Note: the PDK is modified. The flow below ran on ASAP7 with modified .lib files, in which the cells' delays, pin capacitances and power were randomly rescaled. The results are therefore not those of the original ASAP7. The other PDK files (.lef, .gds, wire RC) are unchanged.

File: config.mk
export PLATFORM = asap7
export DESIGN_NAME = zone_gray_stat
export DESIGN_NICKNAME = d
export VERILOG_FILES = /design/src/rtl/zone_gray_stat.sv
export SDC_FILE = /design/constraint.sdc
export NUM_CORES = 1
export LEC_CHECK = 0
export BUFFER_PORTS_ARGS = -buffer_cell BUFx2_ASAP7_75t_R
export CORE_UTILIZATION = 58
export CORNER = WC
export DETAILED_ROUTE_END_ITERATION = 6
export PLACE_DENSITY = 0.8
export SLEW_MARGIN = 20
export SYNTH_ARGS = -nofsm -noshare
export SYNTH_HDL_FRONTEND = slang
export SYNTH_SLANG_ARGS = --single-unit
export WC_NLDM_LIB_FILES = /design/modified/asap7sc7p5t_AO_RVT_SS_nldm_211120.lib /design/modified/asap7sc7p5t_INVBUF_RVT_SS_nldm_220122.lib /design/modified/asap7sc7p5t_OA_RVT_SS_nldm_211120.lib /design/modified/asap7sc7p5t_SIMPLE_RVT_SS_nldm_211120.lib /design/modified/asap7sc7p5t_SEQ_RVT_SS_nldm_220123.lib
File: constraint.sdc
# times in ps, capacitances in fF
create_clock -name clk -period 2080 [get_ports clk]
set_input_delay 208 -clock clk [delete_from_list [all_inputs] [get_ports clk]]
set_output_delay 208 -clock clk [all_outputs]
set_load 2 [all_outputs]
File: src/rtl/zone_gray_stat.sv
// rtl/zone_gray_stat.sv - reduces an RGB pixel stream to one 8-bit gray statistic per backlight zone
// Optional macro ZONE_GRAY_TEMPORAL_EN adds a per-zone temporal filter on the emitted value.
module zone_gray_stat #(
  parameter int ZONES_X = 8,
  parameter int ZONES_Y = 4,
  parameter int ZW_LOG2 = 4,
  parameter int ZH_LOG2 = 4
) (
  input  logic                               clk,
  input  logic                               rst_n,
  input  logic                               pix_valid,
  input  logic                               pix_sof,
  input  logic [7:0]                         pix_r,
  input  logic [7:0]                         pix_g,
  input  logic [7:0]                         pix_b,
  input  logic [1:0]                         stat_sel,
  output logic                               zone_valid,
  input  logic                               zone_ready,
  output logic [$clog2(ZONES_X*ZONES_Y)-1:0] zone_idx,
  output logic [7:0]                         zone_gray,
  output logic                               zone_last,
  output logic                               overrun,
  output logic                               frame_err
);
  localparam int NZ = ZONES_X * ZONES_Y;
  localparam int IW = $clog2(NZ);
  localparam int FW = ZONES_X << ZW_LOG2;
  localparam int FH = ZONES_Y << ZH_LOG2;
  localparam int XW = (FW > 1) ? $clog2(FW) : 1;
  localparam int YW = (FH > 1) ? $clog2(FH) : 1;
  localparam int PW = (ZONES_X > 1) ? $clog2(ZONES_X) : 1;
  localparam int SW = 8 + ZW_LOG2 + ZH_LOG2;
  localparam logic [YW-1:0] ZH_MASK = YW'((1 << ZH_LOG2) - 1);

  typedef enum logic [1:0] {IDLE, LOAD, DRAIN} state_t;

  state_t        state_q, state_d;
  logic          active_q, active_d;
  logic [XW-1:0] x_q, x_d;
  logic [YW-1:0] y_q, y_d;
  logic [1:0]    sel_q, sel_d;
  logic [7:0]    acc_max_q [ZONES_X];
  logic [7:0]    acc_max_d [ZONES_X];
  logic [SW-1:0] acc_sum_q [ZONES_X];
  logic [SW-1:0] acc_sum_d [ZONES_X];
  logic          rdone_q, rdone_d;
  logic [IW-1:0] rbase_q, rbase_d;
  logic [7:0]    out_max_q [ZONES_X];
  logic [7:0]    out_max_d [ZONES_X];
  logic [SW-1:0] out_sum_q [ZONES_X];
  logic [SW-1:0] out_sum_d [ZONES_X];
  logic [1:0]    osel_q, osel_d;
  logic [IW-1:0] obase_q, obase_d;
  logic [PW-1:0] ptr_q, ptr_d;
  logic          overrun_q, overrun_d;
  logic          frame_err_q, frame_err_d;

  logic [7:0]    gray;
  logic          take, last_x, row_end, frame_end;
  logic [XW-1:0] cur_x, ent;
  logic [YW-1:0] cur_y;
  logic          hs, bank_free;
  logic [7:0]    raw_max, raw_mean, raw_gray;
  logic [8:0]    blend9;

  always_comb begin
    gray = pix_r;
    if (pix_g > gray) gray = pix_g;
    if (pix_b > gray) gray = pix_b;
    take      = pix_valid && (pix_sof || active_q);
    cur_x     = pix_sof ? '0 : x_q;
    cur_y     = pix_sof ? '0 : y_q;
    last_x    = (cur_x == XW'(FW - 1));
    row_end   = take && last_x && ((cur_y & ZH_MASK) == ZH_MASK);
    frame_end = take && last_x && (cur_y == YW'(FH - 1));
    ent       = cur_x >> ZW_LOG2;
  end

  always_comb begin
    active_d    = active_q;
    x_d         = x_q;
    y_d         = y_q;
    sel_d       = sel_q;
    frame_err_d = frame_err_q;
    if (take) begin
      if (pix_sof) begin
        sel_d = stat_sel;
        if (active_q) frame_err_d = 1'b1;
      end
      active_d = !frame_end;
      if (last_x) begin
        x_d = '0;
        y_d = frame_end ? '0 : cur_y + 1'b1;
      end else begin
        x_d = cur_x + 1'b1;
      end
    end
  end

  // Clearing on capture and accumulating the same cycle's pixel keeps row boundaries lossless.
  always_comb begin
    for (int e = 0; e < ZONES_X; e++) begin
      acc_max_d[e] = (rdone_q || (take && pix_sof)) ? 8'd0 : acc_max_q[e];
      acc_sum_d[e] = (rdone_q || (take && pix_sof)) ? '0 : acc_sum_q[e];
      if (take && (ent == XW'(e))) begin
        if (gray > acc_max_d[e]) acc_max_d[e] = gray;
        acc_sum_d[e] = acc_sum_d[e] + SW'(gray);
      end
    end
    rdone_d = row_end;
    rbase_d = IW'(int'(cur_y >> ZH_LOG2) * ZONES_X);
  end

  always_comb begin
    hs        = (state_q == DRAIN) && zone_ready;
    bank_free = (state_q == IDLE) || (hs && (ptr_q == PW'(ZONES_X - 1)));
    state_d   = state_q;
    ptr_d     = ptr_q;
    out_max_d = out_max_q;
    out_sum_d = out_sum_q;
    osel_d    = osel_q;
    obase_d   = obase_q;
    overrun_d = overrun_q;
    case (state_q)
      LOAD:  state_d = DRAIN;
      DRAIN: begin
        if (hs) begin
          if (ptr_q == PW'(ZONES_X - 1)) state_d = IDLE;
          else ptr_d = ptr_q + 1'b1;
        end
      end
      default: ;
    endcase
    if (rdone_q) begin
      if (bank_free) begin
        out_max_d = acc_max_q;
        out_sum_d = acc_sum_q;
        osel_d    = sel_q;
        obase_d   = rbase_q;
        ptr_d     = '0;
`ifdef ZONE_GRAY_TEMPORAL_EN
        state_d   = LOAD;
`else
        state_d   = DRAIN;
`endif
      end else begin
        overrun_d = 1'b1;
      end
    end
  end

  always_comb begin
    raw_max  = out_max_q[ptr_q];
    raw_mean = 8'(out_sum_q[ptr_q] >> (ZW_LOG2 + ZH_LOG2));
    blend9   = {1'b0, raw_max} + {1'b0, raw_mean} + 9'd1;
    case (osel_q)
      2'd1:    raw_gray = raw_mean;
      2'd2:    raw_gray = blend9[8:1];
      default: raw_gray = raw_max;
    endcase
  end

  assign zone_valid = (state_q == DRAIN);
  assign zone_idx   = obase_q + IW'(ptr_q);
  assign zone_last  = zone_valid && (zone_idx == IW'(NZ - 1));
  assign overrun    = overrun_q;
  assign frame_err  = frame_err_q;

`ifdef ZONE_GRAY_TEMPORAL_EN
  logic [7:0] hist_q [NZ];
  logic [7:0] hist_d [NZ];
  logic       first_q, first_d;
  logic [9:0] filt10;

  always_comb begin
    filt10    = 10'(hist_q[zone_idx]) * 10'd3 + 10'(raw_gray) + 10'd2;
    zone_gray = first_q ? raw_gray : filt10[9:2];
    hist_d    = hist_q;
    first_d   = first_q;
    if (hs) begin
      hist_d[zone_idx] = zone_gray;
      if (zone_last) first_d = 1'b0;
    end
  end

  always_ff @(posedge clk or negedge rst_n) begin
    if (!rst_n) begin
      for (int i = 0; i < NZ; i++) hist_q[i] <= 8'd0;
      first_q <= 1'b1;
    end else begin
      hist_q  <= hist_d;
      first_q <= first_d;
    end
  end
`else
  assign zone_gray = raw_gray;
`endif

  always_ff @(posedge clk or negedge rst_n) begin
    if (!rst_n) begin
      state_q     <= IDLE;
      active_q    <= 1'b0;
      x_q         <= '0;
      y_q         <= '0;
      sel_q       <= 2'd0;
      rdone_q     <= 1'b0;
      rbase_q     <= '0;
      osel_q      <= 2'd0;
      obase_q     <= '0;
      ptr_q       <= '0;
      overrun_q   <= 1'b0;
      frame_err_q <= 1'b0;
      for (int e = 0; e < ZONES_X; e++) begin
        acc_max_q[e] <= 8'd0;
        acc_sum_q[e] <= '0;
        out_max_q[e] <= 8'd0;
        out_sum_q[e] <= '0;
      end
    end else begin
      state_q     <= state_d;
      active_q    <= active_d;
      x_q         <= x_d;
      y_q         <= y_d;
      sel_q       <= sel_d;
      rdone_q     <= rdone_d;
      rbase_q     <= rbase_d;
      osel_q      <= osel_d;
      obase_q     <= obase_d;
      ptr_q       <= ptr_d;
      overrun_q   <= overrun_d;
      frame_err_q <= frame_err_d;
      acc_max_q   <= acc_max_d;
      acc_sum_q   <= acc_sum_d;
      out_max_q   <= out_max_d;
      out_sum_q   <= out_sum_d;
    end
  end

endmodule

File: asap7_excerpts/config.mk
# Some lines of asap7/config.mk
# The design's config.mk overrides what is set with ?=.
export DONT_USE_CELLS          = *x1p*_ASAP7* *xp*_ASAP7*
export DONT_USE_CELLS          += SDF* ICG*
export MIN_ROUTING_LAYER       ?= M2
export MIN_CLK_ROUTING_LAYER   ?= M4
export MAX_ROUTING_LAYER       ?= M7
File: asap7_excerpts/tech.lef
# Some lines of asap7/lef/asap7_tech_1x_201209.lef
LAYER M1
  TYPE ROUTING ;
  DIRECTION VERTICAL ;
  PITCH 0.036 ;
  WIDTH 0.018 ;
END M1
LAYER M2
  TYPE ROUTING ;
  DIRECTION HORIZONTAL ;
  WIDTH 0.018 ;
  PITCH 0.045 0.036 ;
END M2
LAYER M3
  TYPE ROUTING ;
  DIRECTION VERTICAL ;
  PITCH 0.036 ;
  WIDTH 0.018 ;
END M3
LAYER M4
  TYPE ROUTING ;
  DIRECTION HORIZONTAL ;
  PITCH 0.048 ;
  WIDTH 0.024 ;
END M4
LAYER M5
  TYPE ROUTING ;
  DIRECTION VERTICAL ;
  PITCH 0.048 ;
  WIDTH 0.024 ;
END M5
LAYER M6
  TYPE ROUTING ;
  DIRECTION HORIZONTAL ;
  PITCH 0.064 ;
  WIDTH 0.032 ;
END M6
LAYER M7
  TYPE ROUTING ;
  DIRECTION VERTICAL ;
  PITCH 0.064 ;
  WIDTH 0.032 ;
  TYPE ROUTING ;
  DIRECTION VERTICAL ;
END M7
# Some lines of asap7/lef/asap7sc7p5t_28_R_1x_220121a.lef
SITE asap7sc7p5t
  CLASS CORE ;
  SIZE 0.054 BY 0.270 ;
END asap7sc7p5t
File: asap7_excerpts/setRC.tcl
# Some lines of asap7/setRC.tcl
# Resistance in kohm and capacitance in fF, per um of wire. Final timing uses extracted values instead.
set_layer_rc -layer M2 -resistance 4.62311E-02 -capacitance 1.84542E-01
set_layer_rc -layer M3 -resistance 3.63251E-02 -capacitance 1.53955E-01
set_layer_rc -layer M4 -resistance 2.03083E-02 -capacitance 1.89434E-01
set_layer_rc -layer M5 -resistance 1.93005E-02 -capacitance 1.71593E-01
set_layer_rc -layer M6 -resistance 1.18619E-02 -capacitance 1.76146E-01
set_layer_rc -layer M7 -resistance 1.25311E-02 -capacitance 1.47030E-01
set_wire_rc -signal -resistance 3.23151E-02 -capacitance 1.73323E-01
set_wire_rc -clock -resistance 5.13971E-02 -capacitance 1.44549E-01
File: asap7_excerpts/modified/cells.lib
/* modified .lib (not the original values) */
/* Excerpt of the modified library that the flow read. Cells: for some kinds of gate, the type with
   the most total area after synthesis (run 1). Some cells of the worst setup path after layout (run
   1) are included. Some of that path's arcs have their delay table, with only the index points near
   the path's slews and loads. Where several tables fit an arc's edges, the slowest sets its delay;
   tables that set no delay on this path are left out. The other tables are samples, cut to their
   first index points. Units and nominal conditions, the same in each file, are given once.
   Everything else is left out. */
/* /design/modified/asap7sc7p5t_AO_RVT_SS_nldm_211120.lib (modified) */
library (asap7sc7p5t_AO_RVT_SS_nldm_211120) {
  delay_model : table_lookup;
  capacitive_load_unit (1,ff);
  leakage_power_unit : "1pW";
  time_unit : "1ps";
  voltage_unit : "1V";
  nom_voltage : 0.63;
  lu_table_template (delay_template_7x7_x1) {
    variable_1 : input_net_transition;
    variable_2 : total_output_net_capacitance;
  }
  cell (AO21x1_ASAP7_75t_R) {
    area : 0.08748;
    leakage_power () {
      value : 1148.81;
    }
    pin (Y) {
      direction : output;
      function : "(A1 * A2) + (B)";
      max_capacitance : 46.08;
      timing () {
        related_pin : "A1";
        timing_sense : positive_unate;
        timing_type : combinational;
        cell_rise (delay_template_7x7_x1) {
          index_1 ("5, 10, 20");
          index_2 ("0.72, 1.44");
          values ( \
            "30.663, 37.1879", \
            "32.2321, 38.7609", \
            "35.267, 41.7531" \
          );
        }
      }
    }
    pin (A1) {
      direction : input;
      capacitance : 0.555666;
      rise_capacitance : 0.555666;
      fall_capacitance : 0.547625;
    }
    pin (A2) {
      direction : input;
      capacitance : 0.570512;
      rise_capacitance : 0.570255;
      fall_capacitance : 0.570512;
    }
    pin (B) {
      direction : input;
      capacitance : 0.571472;
      rise_capacitance : 0.567368;
      fall_capacitance : 0.571472;
    }
  }
}
/* /design/modified/asap7sc7p5t_INVBUF_RVT_SS_nldm_220122.lib (modified) */
library (asap7sc7p5t_INVBUF_RVT_SS_nldm_211120) {
  lu_table_template (delay_template_7x7_x1) {
    variable_1 : input_net_transition;
    variable_2 : total_output_net_capacitance;
  }
  cell (BUFx16f_ASAP7_75t_R) {
    area : 0.32076;
    pin (Y) {
      direction : output;
      function : "A";
      max_capacitance : 737.28;
      timing () {
        related_pin : "A";
        timing_sense : positive_unate;
        timing_type : combinational;
        cell_fall (delay_template_7x7_x1) {
          index_1 ("40, 80, 160");
          index_2 ("11.52, 23.04");
          values ( \
            "76.8863, 86.0206", \
            "97.9985, 107.622", \
            "126.471, 136.565" \
          );
        }
      }
    }
    pin (A) {
      direction : input;
      capacitance : 2.45911;
      rise_capacitance : 2.45911;
      fall_capacitance : 2.45715;
    }
  }
  cell (BUFx2_ASAP7_75t_R) {
    area : 0.0729;
    leakage_power () {
      value : 1395.57;
    }
    pin (Y) {
      direction : output;
      function : "A";
      max_capacitance : 92.16;
    }
    pin (A) {
      direction : input;
      capacitance : 0.572345;
      rise_capacitance : 0.572345;
      fall_capacitance : 0.572204;
    }
  }
  cell (INVx1_ASAP7_75t_R) {
    area : 0.04374;
    leakage_power () {
      value : 367.722;
    }
    pin (Y) {
      direction : output;
      function : "!A";
      max_capacitance : 46.08;
      timing () {
        related_pin : "A";
        timing_sense : negative_unate;
        timing_type : combinational;
        cell_fall (delay_template_7x7_x1) {
          index_1 ("40, 80, 160");
          index_2 ("0.72, 1.44, 2.88");
          values ( \
            "25.8666, 33.8882, 45.9708", \
            "34.8834, 46.4471, 63.4", \
            "47.2049, 63.1725, 86.5331" \
          );
        }
      }
    }
    pin (A) {
      direction : input;
      capacitance : 0.509314;
      rise_capacitance : 0.509314;
      fall_capacitance : 0.508739;
    }
  }
}
/* /design/modified/asap7sc7p5t_OA_RVT_SS_nldm_211120.lib (modified) */
library (asap7sc7p5t_OA_RVT_SS_nldm_211120) {
  lu_table_template (delay_template_7x7_x1) {
    variable_1 : input_net_transition;
    variable_2 : total_output_net_capacitance;
  }
  power_lut_template (power_template_7x7_x1) {
    variable_1 : input_transition_time;
    variable_2 : total_output_net_capacitance;
  }
  cell (OA21x2_ASAP7_75t_R) {
    area : 0.10206;
    leakage_power () {
      value : 1647.15;
    }
    pin (Y) {
      direction : output;
      function : "(A1 * B) + (A2 * B)";
      max_capacitance : 92.16;
      timing () {
        related_pin : "B";
        timing_sense : positive_unate;
        timing_type : combinational;
        when : "(A1 * !A2)";
        cell_fall (delay_template_7x7_x1) {
          index_1 ("20, 40");
          index_2 ("2.88, 5.76");
          values ( \
            "55.4455, 67.7553", \
            "66.5445, 78.9966" \
          );
        }
      }
      internal_power () {
        related_pin : "B";
        when : "(!A1 * A2)";
        rise_power (power_template_7x7_x1) {
          index_1 ("5, 10");
          index_2 ("1.44, 2.88");
          values ( \
            "0.105994, 0.11065", \
            "0.104511, 0.109003" \
          );
        }
      }
    }
    pin (A1) {
      direction : input;
      capacitance : 0.661776;
      rise_capacitance : 0.655747;
      fall_capacitance : 0.661776;
    }
    pin (A2) {
      direction : input;
      capacitance : 0.700372;
      rise_capacitance : 0.700372;
      fall_capacitance : 0.699367;
    }
    pin (B) {
      direction : input;
      capacitance : 0.685774;
      rise_capacitance : 0.685774;
      fall_capacitance : 0.677956;
    }
  }
}
/* /design/modified/asap7sc7p5t_SIMPLE_RVT_SS_nldm_211120.lib (modified) */
library (asap7sc7p5t_SIMPLE_RVT_SS_nldm_211120) {
  lu_table_template (delay_template_7x7_x1) {
    variable_1 : input_net_transition;
    variable_2 : total_output_net_capacitance;
  }
  power_lut_template (power_template_7x7_x1) {
    variable_1 : input_transition_time;
    variable_2 : total_output_net_capacitance;
  }
  cell (AND2x2_ASAP7_75t_R) {
    area : 0.08748;
    leakage_power () {
      value : 1084.06;
    }
    pin (Y) {
      direction : output;
      function : "(A * B)";
      max_capacitance : 92.16;
      timing () {
        related_pin : "A";
        timing_sense : positive_unate;
        timing_type : combinational;
        cell_rise (delay_template_7x7_x1) {
          index_1 ("5, 10, 20");
          index_2 ("1.44, 2.88");
          values ( \
            "40.7975, 48.9779", \
            "42.8534, 51.0297", \
            "46.6302, 54.7811" \
          );
        }
      }
    }
    pin (A) {
      direction : input;
      capacitance : 0.420646;
      rise_capacitance : 0.420646;
      fall_capacitance : 0.410925;
    }
    pin (B) {
      direction : input;
      capacitance : 0.460965;
      rise_capacitance : 0.460495;
      fall_capacitance : 0.460965;
    }
  }
  cell (FAx1_ASAP7_75t_R) {
    area : 0.20412;
    pin (CON) {
      direction : output;
      function : "(!A * !B) + (!A * !CI) + (!B * !CI)";
      max_capacitance : 46.08;
      timing () {
        related_pin : "CI";
        timing_sense : negative_unate;
        timing_type : combinational;
        when : "(!A * B)";
        cell_rise (delay_template_7x7_x1) {
          index_1 ("40, 80, 160, 320");
          index_2 ("0.72, 1.44");
          values ( \
            "63.3439, 78.9172", \
            "81.3385, 99.8362", \
            "104.393, 128.753", \
            "134.899, 166.226" \
          );
        }
      }
    }
    pin (SN) {
      direction : output;
      function : "(A * B * !CI) + (A * !B * CI) + (!A * B * CI) + (!A * !B * !CI)";
      max_capacitance : 46.08;
    }
    pin (A) {
      direction : input;
      capacitance : 2.06815;
      rise_capacitance : 2.06815;
      fall_capacitance : 2.06409;
    }
    pin (B) {
      direction : input;
      capacitance : 2.26292;
      rise_capacitance : 2.26166;
      fall_capacitance : 2.26292;
    }
    pin (CI) {
      direction : input;
      capacitance : 1.7172;
      rise_capacitance : 1.71154;
      fall_capacitance : 1.7172;
    }
  }
  cell (MAJx2_ASAP7_75t_R) {
    area : 0.13122;
    leakage_power () {
      value : 2448.49;
    }
    pin (Y) {
      direction : output;
      function : "(A * B) + (A * C) + (B * C)";
      max_capacitance : 92.16;
    }
    pin (A) {
      direction : input;
      capacitance : 0.683732;
      rise_capacitance : 0.683381;
      fall_capacitance : 0.683732;
    }
    pin (B) {
      direction : input;
      capacitance : 1.28686;
      rise_capacitance : 1.27653;
      fall_capacitance : 1.28686;
    }
    pin (C) {
      direction : input;
      capacitance : 1.08562;
      rise_capacitance : 1.08562;
      fall_capacitance : 1.08352;
    }
  }
  cell (NAND2x1_ASAP7_75t_R) {
    area : 0.08748;
    leakage_power () {
      value : 979.104;
    }
    pin (Y) {
      direction : output;
      function : "(!A) + (!B)";
      max_capacitance : 46.08;
      timing () {
        related_pin : "A";
        timing_sense : negative_unate;
        timing_type : combinational;
        cell_rise (delay_template_7x7_x1) {
          index_1 ("5, 10, 20");
          index_2 ("0.72, 1.44");
          values ( \
            "16.6058, 21.8713", \
            "18.4298, 23.7405", \
            "22.3544, 27.6329" \
          );
        }
      }
    }
    pin (A) {
      direction : input;
      capacitance : 1.03589;
      rise_capacitance : 1.03589;
      fall_capacitance : 0.99951;
    }
    pin (B) {
      direction : input;
      capacitance : 1.03538;
      rise_capacitance : 1.03527;
      fall_capacitance : 1.03538;
    }
  }
  cell (NOR2x1_ASAP7_75t_R) {
    area : 0.08748;
    leakage_power () {
      value : 662.74;
    }
    pin (Y) {
      direction : output;
      function : "(!A * !B)";
      max_capacitance : 46.08;
    }
    pin (A) {
      direction : input;
      capacitance : 1.15645;
      rise_capacitance : 1.1231;
      fall_capacitance : 1.15645;
    }
    pin (B) {
      direction : input;
      capacitance : 1.17545;
      rise_capacitance : 1.17545;
      fall_capacitance : 1.17334;
    }
  }
  cell (NOR2x2_ASAP7_75t_R) {
    area : 0.1458;
    pin (Y) {
      direction : output;
      function : "(!A * !B)";
      max_capacitance : 92.16;
      timing () {
        related_pin : "A";
        timing_sense : negative_unate;
        timing_type : combinational;
        cell_rise (delay_template_7x7_x1) {
          index_1 ("40, 80");
          index_2 ("1.44, 2.88");
          values ( \
            "39.0354, 48.9933", \
            "47.0947, 59.7587" \
          );
        }
      }
    }
    pin (A) {
      direction : input;
      capacitance : 2.22646;
      rise_capacitance : 2.163;
      fall_capacitance : 2.22646;
    }
    pin (B) {
      direction : input;
      capacitance : 2.37048;
      rise_capacitance : 2.37048;
      fall_capacitance : 2.36738;
    }
  }
  cell (OR3x1_ASAP7_75t_R) {
    area : 0.08748;
    leakage_power () {
      value : 889.288;
    }
    pin (Y) {
      direction : output;
      function : "(A) + (B) + (C)";
      max_capacitance : 46.08;
      timing () {
        related_pin : "B";
        timing_sense : positive_unate;
        timing_type : combinational;
        cell_fall (delay_template_7x7_x1) {
          index_1 ("20, 40, 80");
          index_2 ("0.72, 1.44");
          values ( \
            "57.4804, 64.4356", \
            "62.9645, 69.9381", \
            "72.4128, 79.6667" \
          );
        }
      }
    }
    pin (A) {
      direction : input;
      capacitance : 0.702949;
      rise_capacitance : 0.702949;
      fall_capacitance : 0.702002;
    }
    pin (B) {
      direction : input;
      capacitance : 0.653956;
      rise_capacitance : 0.645516;
      fall_capacitance : 0.653956;
    }
    pin (C) {
      direction : input;
      capacitance : 0.654623;
      rise_capacitance : 0.643187;
      fall_capacitance : 0.654623;
    }
  }
  cell (TIEHIx1_ASAP7_75t_R) {
    area : 0.04374;
    leakage_power () {
      value : 0.925386;
    }
    pin (H) {
      direction : output;
      function : "1";
    }
  }
  cell (XNOR2x2_ASAP7_75t_R) {
    area : 0.16038;
    leakage_power () {
      value : 2755.17;
    }
    pin (Y) {
      direction : output;
      function : "(A * B) + (!A * !B)";
      max_capacitance : 92.16;
      timing () {
        related_pin : "B";
        timing_sense : positive_unate;
        timing_type : combinational;
        when : "A";
        cell_fall (delay_template_7x7_x1) {
          index_1 ("40, 80");
          index_2 ("1.44, 2.88");
          values ( \
            "57.1593, 63.7632", \
            "66.7021, 73.4923" \
          );
        }
      }
      internal_power () {
        related_pin : "B";
        when : "!A";
        rise_power (power_template_7x7_x1) {
          index_1 ("5, 10");
          index_2 ("1.44, 2.88, 5.76");
          values ( \
            "0.258089, 0.261771, 0.265335", \
            "0.255727, 0.259332, 0.26291" \
          );
        }
      }
    }
    pin (A) {
      direction : input;
      capacitance : 0.775884;
      rise_capacitance : 0.775184;
      fall_capacitance : 0.775884;
    }
    pin (B) {
      direction : input;
      capacitance : 0.73856;
      rise_capacitance : 0.73856;
      fall_capacitance : 0.665337;
    }
  }
}
/* /design/modified/asap7sc7p5t_SEQ_RVT_SS_nldm_220123.lib (modified) */
library (asap7sc7p5t_SEQ_RVT_SS_nldm_220123) {
  lu_table_template (delay_template_7x7) {
    variable_1 : input_net_transition;
    variable_2 : total_output_net_capacitance;
  }
  power_lut_template (passive_power_template_7x1) {
    variable_1 : input_transition_time;
  }
  cell (DFFASRHQNx1_ASAP7_75t_R) {
    area : 0.37908;
    leakage_power () {
      value : 3603.95;
    }
    pin (QN) {
      direction : output;
      function : "IQN";
      max_capacitance : 46.08;
      timing () {
        related_pin : "CLK";
        timing_sense : non_unate;
        timing_type : rising_edge;
        cell_fall (delay_template_7x7) {
          index_1 ("40, 80");
          index_2 ("2.88, 5.76, 11.52");
          values ( \
            "158.232, 186.154, 230.649", \
            "173.264, 201.215, 245.717" \
          );
        }
      }
    }
    pin (CLK) {
      direction : input;
      capacitance : 0.394924;
      rise_capacitance : 0.394924;
      fall_capacitance : 0.39439;
      internal_power () {
        when : "(!D * !RESETN * !SETN * !QN)";
        rise_power (passive_power_template_7x1) {
          index_1 ("5, 10, 20");
          values ( \
            "0.176182, 0.174878, 0.172811" \
          );
        }
      }
    }
    pin (D) {
      direction : input;
      capacitance : 0.480308;
      rise_capacitance : 0.480308;
      fall_capacitance : 0.474741;
    }
    pin (RESETN) {
      direction : input;
      capacitance : 0.640663;
      rise_capacitance : 0.640663;
      fall_capacitance : 0.63797;
    }
    pin (SETN) {
      direction : input;
      capacitance : 0.934033;
      rise_capacitance : 0.934033;
      fall_capacitance : 0.933569;
    }
    ff (IQN,IQNN) {
      clear : "!SETN";
      clocked_on : "CLK";
      next_state : "!D";
      preset : "!RESETN";
    }
  }
}
(results with the modified .lib)
* The excerpt's cells in the synthesized netlist (run 1) *
instances and area
  cell                           count  total area (um^2)
  DFFASRHQNx1                    350    132.678
  XNOR2x2                        166    26.623
  OA21x2                         200    20.412
  AO21x1                         217    18.983
  NAND2x1                        205    17.933
  AND2x2                         154    13.472
  BUFx2                          156    11.372
  OR3x1                          127    11.110
  NOR2x1                         124    10.848
  INVx1                          202    8.835
  MAJx2                          27     3.543
  FAx1                           13     2.654
  NOR2x2                         3      0.437
  TIEHIx1                        1      0.044
  types not in the excerpt (42)  888    108.956
  all cells                      2833   387.901

* Worst setup path after layout (run 1), arc by arc *
Extracted parasitics: loads include the wires, and delays are computed at the effective capacitance, not at the whole load.

start of the path
  path type = flip-flop to output port
  clock arrival at the launching flip-flop = 266.8 ps

arcs
  cell         arc        edges         input wire delay (ps)  input slew (ps)  fanout  output load (fF)  arc delay (ps)
  DFFASRHQNx1  CLK -> QN  rise -> fall  0.0                    45.3             3       5.87              188.7
  BUFx16f      A -> Y     fall -> fall  0.6                    122.0            16      18.96             117.5
  OA211x2      B -> Y     fall -> fall  4.9                    54.8             1       0.74              106.9
  OR3x1        B -> Y     fall -> fall  0.1                    32.8             1       0.98              63.5
  OA21x2       B -> Y     fall -> fall  0.1                    30.3             3       5.67              71.8
  NOR2x2       A -> Y     fall -> rise  2.8                    69.3             1       2.00              49.5
  FAx1         CI -> CON  rise -> fall  0.2                    55.4             1       1.95              79.0
  FAx1         CI -> CON  fall -> rise  0.2                    99.6             1       0.54              82.1
  INVx1        A -> Y     rise -> fall  0.0                    117.3            1       1.75              58.5
  FAx1         CI -> CON  fall -> rise  0.1                    64.8             1       0.60              71.5
  INVx1        A -> Y     rise -> fall  0.0                    103.0            1       1.90              57.1
  FAx1         CI -> CON  fall -> rise  0.1                    63.4             1       0.62              71.4
  INVx1        A -> Y     rise -> fall  0.0                    103.1            1       2.16              60.6
  FAx1         A -> CON   fall -> rise  0.2                    67.3             2       1.64              95.7
  INVx1        A -> Y     rise -> fall  0.1                    136.7            1       0.71              43.3
  MAJx2        A -> Y     fall -> fall  0.0                    49.1             3       2.28              91.4
  XNOR2x2      B -> Y     fall -> fall  0.2                    40.2             1       0.83              54.4
  OA211x2      A2 -> Y    fall -> fall  0.1                    18.4             1       1.07              80.3
  INVx2        A -> Y     fall -> rise  0.1                    38.8             1       0.77              22.6
  OA21x2       B -> Y     rise -> rise  0.1                    25.1             1       1.70              59.6
  BUFx6f       A -> Y     rise -> rise  0.2                    34.6             1       2.15              53.9

at the end point
  arrival = 1856.1 ps
  data required time = 1872.0 ps
  slack = 15.9 ps

(results with the modified .lib)
==> results of run 1 <==
[through the flow]
step	utilization	hold WS (ps)
after floorplan	-	113
after global placement	0.619	117
after detailed placement	0.622	118
after CTS	0.637	21.7
after global routing	0.644	17.6
final	0.644	34.3
[how the worst max path moves through the flow]
| stage | to | slack [ps] | cells past startpoint |
|---|---|---|---|
| CTS | zone_gray[6] | -29 | 20 |
| detailed placement | acc_sum_q[40]$_DFF_PN0_ | -28 | 26 |
| global route | zone_gray[6] | -52 | 20 |
| finish | zone_gray[6] | 16 | 20 |
| global placement | acc_sum_q[40]$_DFF_PN0_ | -10 | 26 |
| floorplan | acc_sum_q[40]$_DFF_PN0_ | -79 | 28 |
[synthesized netlist by cell type, drive strengths merged, types with 76 or more instances]
cell	n
OR2	76
AO21	229
BUF	210
OA21	200
AND2	159
NOR2	127
XNOR2	168
AOI21	90
INV	204
DFFASRHQN	350
NAND2	207
OA211	109
AND3	104
OR3	127
[cell families after synthesis]
kind of cell             count (synthesis)  share of synthesized area
AND/OR/NAND/NOR                        968                      0.236
AO/OA/AOI/OAI                          869                      0.257
buffers and inverters                  414                     0.0696
flip-flops                             350                      0.342
XOR/XNOR                               191                     0.0790
adder cells (fa/ha/maj)                 40                     0.0160
other                                    1                   0.000113
[metal layers]
layer / up-vias / global-route usage
M7: - / 0
M4: 240 / 0.0337
M6: 0 / 0
M2: 16300 / 0.331
M5: 4 / 0.0254
M3: 2663 / 0.315
M1: 10300 / -
[layout by cell type (no fill, tap or decap), types with 26 or more instances in the layout]
cell type and count:
BUFx3 26, AND3x1 102, DFFASRHQNx1 350, AO21x1 217
NAND2x1 205, BUFx2 159, OAI21x1 69, TIEHIx1 350
AND2x2 154, OR2x2 76, AOI21x1 90, AO32x1 31
OA21x2 200, OR3x1 127, MAJx2 27, OA211x2 109
XNOR2x2 166, NOR2x1 123, OR4x1 36, NOR3x1 50
INVx1 197, AND4x1 42
[critical path, delay by kind of cell (launching register included)]
kind                       cells  cell delay [ps]
DFF                            1              189
buffers and inverters          7              413
xor gates and xnor gates       1               54
and+or+nand+nor                2              113
adders and majority gates      6              491
AOI/OAI and AO/OA              4              319
[final cells by class]
type                            count  area, sq um  area share
Multi-Input combinational cell   2068          228       0.535
Sequential cell                   350          133       0.311
Timing Repair Buffer              254         26.2      0.0615
Tie cell                          350         15.3      0.0359
Inverter                          204         9.16      0.0215
Tap cell                          238         6.94      0.0163
Clock buffer                       23         6.27      0.0147
Clock inverter                     10         1.57     0.00369
Timing Repair inverter              1       0.0583    0.000137
[report_power, final]
| part | total (uW) | switching [uW] | internal, uW |
|---|---|---|---|
| logic | 240 | 132 | 105 |
| clock network | 115 | 54.9 | 59.7 |
| registers | 102 | 9.17 | 92.0 |
| total | 457 | 197 | 257 |
[repair_timing]
action                                 4_1_cts  5_1_grt
gates resized for setup                     12        6
setup buffers                                7        1
endpoints found under the hold margin       59       11
cloned                                       7        0
hold buffers                                 3        1
setup endpoints to repair                    3        2
pin swaps                                    0        1
[registers in the layout, indices dropped and copies added (netlist names), 3 cells and up]
name,cells
out_sum_q,64
ptr_q,3
y_q,6
x_q,7
out_max_q,64
acc_sum_q,128
acc_max_q,64
==> out/metrics.cfg, run 1 <==
[run_status]
status = completed

[detailed_routing]
routedWlPerCell_um = 2.74
drt-m2-wl_um = 2940
vias = 29600
drc = 0
first_iter_violations = 933
drt-total-wl_um = 9580
ant_nets = 0
highest_layer = M6
viasPerCell = 8.46
firstDrtPassIters = 6
wl_m3_um = 4970
route.m4.wl_um = 1410

[global_route]
grt_pass1_wl_um = 14400
grt_remaining_overflow = 0
grt_max_degree = 71
grt_usage = 0.145
grt_pass1_vias = 26200

[clock_network]
cts_root_buffer = BUFx8
cts.sinks = 350
clkSlewWorstSetupHoldPaths_ps = 45
numCtsBuffers = 19
cts.path.max_buffers = 3
h-tree-depth = 1
insertion_delay_ps = 274
cts_tree = done

[placement]
place_inst = 3423
place_congestion = 0.642
io_buffers = 47
placed_cell_area_sq_um = 412
pre_cts_slack_ps = -27.9
hpwl_um = 6960

[worst_setup_path]
worstSetupStartpoint = ptr_q[0]$_DFF_PN0_
rr_worst_depth = 14
timing.rr.end = acc_sum_q[95]$_DFF_PN0_
cpPeakStageDelay_ps = 189
slowest_stage = DFFASRHQNx1
timing.rr.start = rdone_q$_DFF_PN0_
crit_fanout = 16
cp.arrival_ps = 1856
crit_type = reg -> out
r2r_slack_ps = 459
worstPathCellList = BUFx16f -> OA211x2 -> OR3x1 -> OA21x2 -> NOR2x2 -> FAx1 -> FAx1 -> INVx1 -> FAx1 -> INVx1 -> FAx1 -> INVx1 -> FAx1 -> INVx1 -> MAJx2 -> XNOR2x2 -> OA211x2 -> INVx2 -> OA21x2 -> BUFx6f
critPathMostFrequentCell = FAx1
end_kind = output port
critPathRequiredTime_ps = 1872
cp-start-kind = register

[synth]
postSynthAreaPerCell_sq_um = 0.137
ys_seq_area_frac = 0.342
syn_area_sq_um = 388
synth_top_area_cell = DFFASRHQNx1
yosysUniqueCellTypes = 56
synth_top_area_frac = 0.342
postSynth.asyncResetShare = 1.00
synth-main-ff-cell = DFFASRHQNx1
yosysWarnings = 1
synth_cells = 2833
synth_seq_cells = 350
yosys-top-cells-area = DFFASRHQNx1, XNOR2x2, OA21x2, AO21x1, NAND2x1

[power_and_ir_drop]
p_total_uw = 457
p_leak_uw = 3.65
ir_worst_vdd_uv = 980
power.density_mw_per_mm2 = 1070

[sta]
skew_ps = 29.5
period_share = 0.992
min_period_ps = 2064
tightest_slew_ps = 242
setup_tns_ps = 0
setup_ws_ps = 15.9
final-setup-viol-count = 0
hold_viol = 0
rsz0062_at_grt = true
finalMaxSlewViolations = 0
fmax_mhz = 484
relSlewSlack = 0.245

[floorplanning]
fp.dieW_um = 27.9
io_pins = 48
start_util = 0.586
fp-row-count = 95
die_height_um = 27.9
core_sq_um = 662
die_area_sq_um = 776

[cells_and_area]
fill_cells = 3273
nNetsFinal = 3292
postLayoutCellArea_sq_um = 427
layout-drive-gt1-share = 0.348
area_growth_pct = 9.96
num_antenna_cells = 0
final_cells = 3498

[worst_hold_path]
hp-start = zone_ready
min_path_type = in -> reg
holdPathEnd = ptr_q[0]$_DFF_PN0_
worstHoldPathCells = 3

[flow_run]
maxCapViolations = 0

No activity file was read; power rests on OpenSTA's default activity.
==> run 2, diff against run 1 <==
--- a/config.mk
+++ b/config.mk
@@ -9,6 +9,7 @@
 export CORE_UTILIZATION = 58
 export CORNER = WC
 export DETAILED_ROUTE_END_ITERATION = 6
+export MAX_ROUTING_LAYER = M5
 export PLACE_DENSITY = 0.8
 export SLEW_MARGIN = 20
 export SYNTH_ARGS = -nofsm -noshare
==> constraint.sdc (replaced) <==
# times in ps, capacitances in fF
create_clock -name clk -period 2080 [get_ports clk]
set_input_delay 0 -clock clk [delete_from_list [all_inputs] [get_ports clk]]
set_output_delay 0 -clock clk [all_outputs]
set_load 2 [all_outputs]
(results with the modified .lib)
==> run 2 against run 1 <==
Maximum frequency grew 2.9%. Wire length shrank 1.3%. Final area shrank 0.82%. Global-route usage grew 3.8 points. Clock skew shrank 0.41 ps. Final cell count shrank 1.0%. Non-clock buffer count shrank 40. Setup slack gained 58 ps. Sequential share of layout area grew 0.26 points. Clock power grew 10%. Largest power group unchanged.
==> out/metrics.cfg, run 2 (synthesis results as in run 1) <==
[cells_and_area]
postLayoutCellArea_sq_um = 423  ; -0.82%
multiInputGateArea_sq_um = 228  ; about the same
utilization = 0.639  ; -0.00526
layout-drive-gt1-share = 0.340  ; -0.00831
largest_reg_flops = 128  ; unchanged
top_register = acc_sum_q
nNetsFinal = 3254  ; -1.2%
final_cells = 3463  ; -1.0%
area_growth_pct = 9.07
fill_cells = 3241  ; -0.98%
final_cell_mix = DFFASRHQNx1, TIEHIx1, AO21x1
num_antenna_cells = 0  ; unchanged
register_area_sq_um = 133  ; unchanged

[worst_setup_path]
cp-start-kind = register
crit_type = reg -> out
timing.rr.start = rdone_q$_DFF_PN0_
cpPeakStageDelay_ps = 204  ; +15 ps
critPathRequiredTime_ps = 2080  ; +208 ps
end_kind = output port
worstSetupStartpoint = ptr_q[0]$_DFF_PN0_
slowest_stage = DFFASRHQNx1
cp_num_buf_inv = 7  ; unchanged
cp.arrival_ps = 2006  ; +150 ps
crit_fanout = 15  ; -1
worstPathCellList = BUFx10 -> NAND2x1 -> OA211x2 -> AO21x1 -> OA21x2 -> NOR2x2 -> FAx1 -> FAx1 -> INVx1 -> FAx1 -> INVx1 -> FAx1 -> INVx1 -> FAx1 -> INVx1 -> MAJx2 -> XNOR2x2 -> OA211x2 -> INVx1 -> OA21x2 -> BUFx2
crit_family = adder cells

[sta]
relSlewSlack = 0.194  ; -0.0508
period_share = 0.964  ; -0.0280
min_period_ps = 2006  ; -58.2 ps
hold_viol = 0  ; unchanged
fmax_mhz = 499  ; +2.9%
setup_ws_ps = 74.1  ; +58.2 ps
finalMaxSlewViolations = 0  ; unchanged
tightest_slew_ps = 258  ; +16.3 ps
skew_ps = 29.1  ; -0.409 ps
final-setup-viol-count = 0  ; unchanged

[floorplanning]
fp-row-count = 95  ; unchanged
start_util = 0.586  ; unchanged
fp.dieW_um = 27.9  ; unchanged
io_pins = 48  ; unchanged
die_area_sq_um = 776  ; unchanged
core_sq_um = 662  ; unchanged
die_height_um = 27.9  ; unchanged

[clock_network]
cts.path.max_buffers = 3  ; unchanged
cts.sinks = 350  ; unchanged
cts_root_buffer = BUFx8
h-tree-depth = 1  ; unchanged
clkSlewWorstSetupHoldPaths_ps = 47  ; about the same
insertion_delay_ps = 279  ; +5 ps
cts_tree = done
numCtsBuffers = 21  ; +2

[global_route]
grt_remaining_overflow = 0  ; unchanged
grt_pass1_wl_um = 14000  ; -2.3%
grt_pass1_vias = 25500  ; -2.8%
grt_max_degree = 88  ; +24%
grt_usage = 0.183  ; +0.0382

[detailed_routing]
first_iter_violations = 905  ; -3.0%
viasPerCell = 8.47  ; about the same
drc = 0  ; unchanged
vias = 29300  ; -0.93%
drt-total-wl_um = 9450  ; -1.3%
firstDrtPassIters = 6  ; unchanged
routedWlPerCell_um = 2.73  ; -0.34%
ant_nets = 0  ; unchanged

[run_status]
status = completed

[worst_hold_path]
min_path_type = in -> reg
hp-start = pix_b[1]

[placement]
hpwl_um = 6790  ; -2.5%
placed_cell_area_sq_um = 403  ; -2.0%
place_congestion = 0.684  ; +6.5%
pre_cts_slack_ps = -47.4  ; -19.5 ps
place_inst = 3340  ; -2.4%
io_buffers = 47  ; unchanged

[power_and_ir_drop]
power.density_mw_per_mm2 = 1090  ; +2.0%
ir_worst_vdd_uv = 975  ; -0.53%
p_total_uw = 462  ; +1.2%
p_leak_uw = 3.59  ; -1.8%

[flow_run]
maxCapViolations = 0  ; unchanged

[run 2: timing repair]
action / 4_1_cts / 5_1_grt
hold endpoints to repair: 309 / 0
hold buffers: 41 / 0
endpoints found under the setup margin: 0 / 2
setup buffers: 0 / 14
[run 2: worst min-delay path: cells and delay by family]
family / cells / cell delay [ps]
AOI/OAI and AO/OA: 1 / 43
and+or+nand+nor: 2 / 132
buffers and inverters: 1 / 47
adders and majority gates: 1 / 63
[run 2: final cells by class]
class,count,area share
repair buffers,214,0.0516
clock inverters,10,0.00369
flip-flops and latches,350,0.314
multi-input cells,2068,0.539
clock buffers,28,0.0176
repair inverters,1,0.000138
inverters,204,0.0214
well taps,238,0.0164
tie cells,350,0.0362
[run 2: final timing paths]
check | depth (start not counted) | slack [ps] | end
hold / removal | 5 | 19 | acc_sum_q[1]$_DFF_PN0_
min in group asynchronous | 6 | 45 | acc_max_q[33]$_DFF_PN0_
hold reg to reg | 1 | 118 | out_max_q[20]$_DFFE_PN0P_
max in group asynchronous | 10 | 1385 | out_max_q[18]$_DFFE_PN0P_
setup / recovery | 21 | 74 | zone_gray[6]
setup reg to reg | 19 | 382 | acc_sum_q[46]$_DFF_PN0_
[run 2: per-layer routing]
| layer | global-route usage | share of wire | routed length [um] | vias up |
|---|---|---|---|---|
| M1 | - | - | - | 10300 |
| M6 | - | 0 | 0 | 0 |
| M2 | 0.331 | 0.32 | 2990 | 16300 |
| M7 | - | 0 | 0 | - |
| M4 | 0.0289 | 0.14 | 1340 | 206 |
| M5 | 0.0218 | 0.023 | 222 | 0 |
| M3 | 0.301 | 0.52 | 4900 | 2526 |
[run 2: where the power goes]
part	internal, uW	switching (uW)
clock	70.3	56.1
sequential	92.0	9.24
combinational	100	131
[run 2: per-stage QoR]
step / hold slack, ps / setup TNS, ps
after CTS: 3.56 / 0
after floorplan: -38.4 / 0
after global routing: 8.19 / -9.30
after global placement: 46.6 / 0
after detailed placement: 45.7 / -183
final: 18.7 / 0
==> run 3, diff against run 2 <==
--- a/config.mk
+++ b/config.mk
@@ -6,11 +6,13 @@
 export NUM_CORES = 1
 export LEC_CHECK = 0
 export BUFFER_PORTS_ARGS = -buffer_cell BUFx2_ASAP7_75t_R
-export CORE_UTILIZATION = 58
+export CORE_UTILIZATION = 63
 export CORNER = WC
 export DETAILED_ROUTE_END_ITERATION = 6
+export GPL_TIMING_DRIVEN = 0
 export MAX_ROUTING_LAYER = M5
-export PLACE_DENSITY = 0.8
+export PLACE_DENSITY = 0.82
+export SETUP_SLACK_MARGIN = 15.0
 export SLEW_MARGIN = 20
 export SYNTH_ARGS = -nofsm -noshare
 export SYNTH_HDL_FRONTEND = slang
==> constraint.sdc (replaced) <==
# times in ps, capacitances in fF
create_clock -name clk -period 2280 [get_ports clk]
set_input_delay 0 -clock clk [delete_from_list [all_inputs] [get_ports clk]]
set_output_delay 0 -clock clk [all_outputs]
set_load 2 [all_outputs]
(results with the modified .lib)
==> run 3 against run 2 <==
Critical path depth rose by 9. Clock skew rose by 1.3 ps. Sequential power fell by 9%. Worst hold slack got worse by 10 ps. Critical path type is now in -> reg. Highest routed layer unchanged.
==> out/metrics.cfg, run 3 (synthesis results as in run 1) <==
[detailed_routing]
vias = 31200  ; +6.4%
first_iter_violations = 1021  ; +13%
ant_nets = 0  ; unchanged
drc = 0  ; unchanged
drt-total-wl_um = 10900  ; +15%
viasPerCell = 8.91  ; +5.3%
routedWlPerCell_um = 3.10  ; +14%
firstDrtPassIters = 6  ; unchanged

[worst_setup_path]
slowest_stage = OR4x1
cpPeakStageDelay_ps = 131  ; -73 ps
cp_num_buf_inv = 9  ; +2
cp-start-kind = primary input
crit_family = compound AO/OA/AOI/OAI gates
crit_type = in -> reg
critPathRequiredTime_ps = 2497  ; +417 ps
critPathMostFrequentCell = OA211x2
end_kind = register
crit_fanout = 8  ; -7
cp.arrival_ps = 2446  ; +440 ps

[sta]
setup_ws_ps = 51.2  ; -22.9 ps
min_period_ps = 2229
tightest_slew_ps = 261  ; +2.72 ps
relSlewSlack = 0.186  ; -0.00850
rsz0062_at_grt = true
fmax_mhz = 449
finalMaxSlewViolations = 0  ; unchanged
period_share = 0.978
hold_viol = 0  ; unchanged
setup_tns_ps = 0  ; unchanged
final-setup-viol-count = 0  ; unchanged
skew_ps = 30.4  ; +1.34 ps

[clock_network]
numCtsBuffers = 20  ; -4.8%
insertion_delay_ps = 275  ; -4 ps
cts.sinks = 350  ; unchanged
clkSlewWorstSetupHoldPaths_ps = 45  ; about the same
cts.path.max_buffers = 3  ; unchanged
cts_root_buffer = BUFx8
h-tree-depth = 1  ; unchanged
cts_tree = done

[placement]
place_congestion = 0.761  ; +11%
hpwl_um = 8430  ; +24%
io_buffers = 43  ; -8.5%
pre_cts_slack_ps = -139  ; -91.3 ps

[floorplanning]
io_pins = 48  ; unchanged
die_area_sq_um = 719  ; -7.4%
core_sq_um = 609  ; -8.0%
fp.dieW_um = 26.8  ; -3.8%
start_util = 0.637  ; +0.0511
fp-row-count = 91  ; -4.2%
die_height_um = 26.8  ; -3.8%

[cells_and_area]
final_cell_mix = DFFASRHQNx1, TIEHIx1, BUFx2
largest_reg_flops = 128  ; unchanged
top_register = acc_sum_q
nNetsFinal = 3348  ; +2.9%
area_growth_pct = 10.1
num_antenna_cells = 0  ; unchanged
fill_cells = 3023  ; -6.7%
layout-drive-gt1-share = 0.357  ; +0.0170

[global_route]
grt_remaining_overflow = 0  ; unchanged
grt_pass1_vias = 26800  ; +5.2%
grt_usage = 0.227  ; +0.0442
grt_pass1_wl_um = 15800  ; +13%
grt_max_degree = 39  ; -56%

[run_status]
status = completed

[worst_hold_path]
min_path_type = in -> async

[power_and_ir_drop]
ir_worst_vdd_uv = 652  ; -33%
p_leak_uw = 3.64  ; +1.4%
power.density_mw_per_mm2 = 992  ; -9.2%

[flow_run]
maxCapViolations = 0  ; unchanged

run 3: cell types whose count changed in the layout (fill, tap and decap cells not counted), moves of 5 or more:
| cell | before | now |
|---|---|---|
| BUFx2 | 143 | 236 |
| BUFx16f | 20 | 28 |
| BUFx4 | 5 | 0 |
| BUFx10 | 12 | 1 |
| BUFx5 | 10 | 1 |
| BUFx6f | 8 | 19 |
| BUFx3 | 21 | 31 |
run 3: area by class of cell:
type,count,area (sq um),area share
well taps,182,5.31,0.0124
multi-input cells,2068,228,0.534
plain buffers,210,18.1,0.0423
repair buffers,100,10.3,0.0240
flip-flops and latches,350,133,0.311
clock inverters,11,1.43,0.00335
inverters,204,8.95,0.0210
tie cells,350,15.3,0.0358
clock buffers,25,6.94,0.0162
run 3: per-stage QoR:
| step | power [uW] | hold slack (ps) | std cells | cell area [sq um] | util |
|---|---|---|---|---|---|
| after global routing | 431 | 7.53 | 3500 | 427 | 0.701 |
| final | 424 | 8.31 | 3500 | 427 | 0.701 |
| after global placement | 303 | 79.4 | 3407 | 412 | 0.676 |
| after CTS | 416 | 0.629 | 3496 | 427 | 0.701 |
| after detailed placement | 307 | 19.8 | 3428 | 416 | 0.683 |
| after floorplan | 267 | -38.4 | 3182 | 403 | - |
run 3: power breakdown:
| group | internal [uW] | leakage [uW] | switching (uW) |
|---|---|---|---|
| Combinational | 93.0 | 2.83 | 124 |
| Sequential | 83.9 | 0.684 | 8.27 |
| Clock | 60.1 | 0.119 | 51.1 |
| Total | 237 | 3.64 | 183 |
run 3: per-layer routing:
layer	up-vias	global-route usage	part of all wire	wire length (um)
M5	0	0.0374	0.035	384
M1	10500	-	-	-
M3	3357	0.370	0.50	5470
M2	17100	0.410	0.31	3360
M4	334	0.0315	0.15	1650
M6	0	-	0	0
M7	-	-	0	0
run 3: tightest hold or removal path, stage by stage:
cell	delay (ps)
BUFx2	35
BUFx2	47
BUFx2	49
BUFx8	58
BUFx2	49
BUFx2	120
run 3: what timing repair did:
| item | 4_1_cts | 5_1_grt |
|---|---|---|
| setup endpoints to repair | 0 | 2 |
| setup buffers | 0 | 0 |
| endpoints found under the hold margin | 234 | 0 |
| gates resized for setup | 0 | 2 |
| hold buffers | 32 | 0 |
run 3: final timing paths:
path,from,end,slack [ps],depth (start not counted)
worst max register to register,rdone_q$_DFF_PN0_,acc_sum_q[40]$_DFF_PN0_,250,20
worst max-delay path,pix_r[5],acc_sum_q[40]$_DFF_PN0_,51,30
max in group asynchronous,rst_n,acc_sum_q[97]$_DFF_PN0_,1729,10
worst min-delay path,rst_n,out_sum_q[57]$_DFFE_PN0P_,8,6
min in group clk,pix_b[0],acc_sum_q[16]$_DFF_PN0_,12,6
worst min register to register,out_max_q[23]$_DFFE_PN0P_,out_max_q[23]$_DFFE_PN0P_,120,1
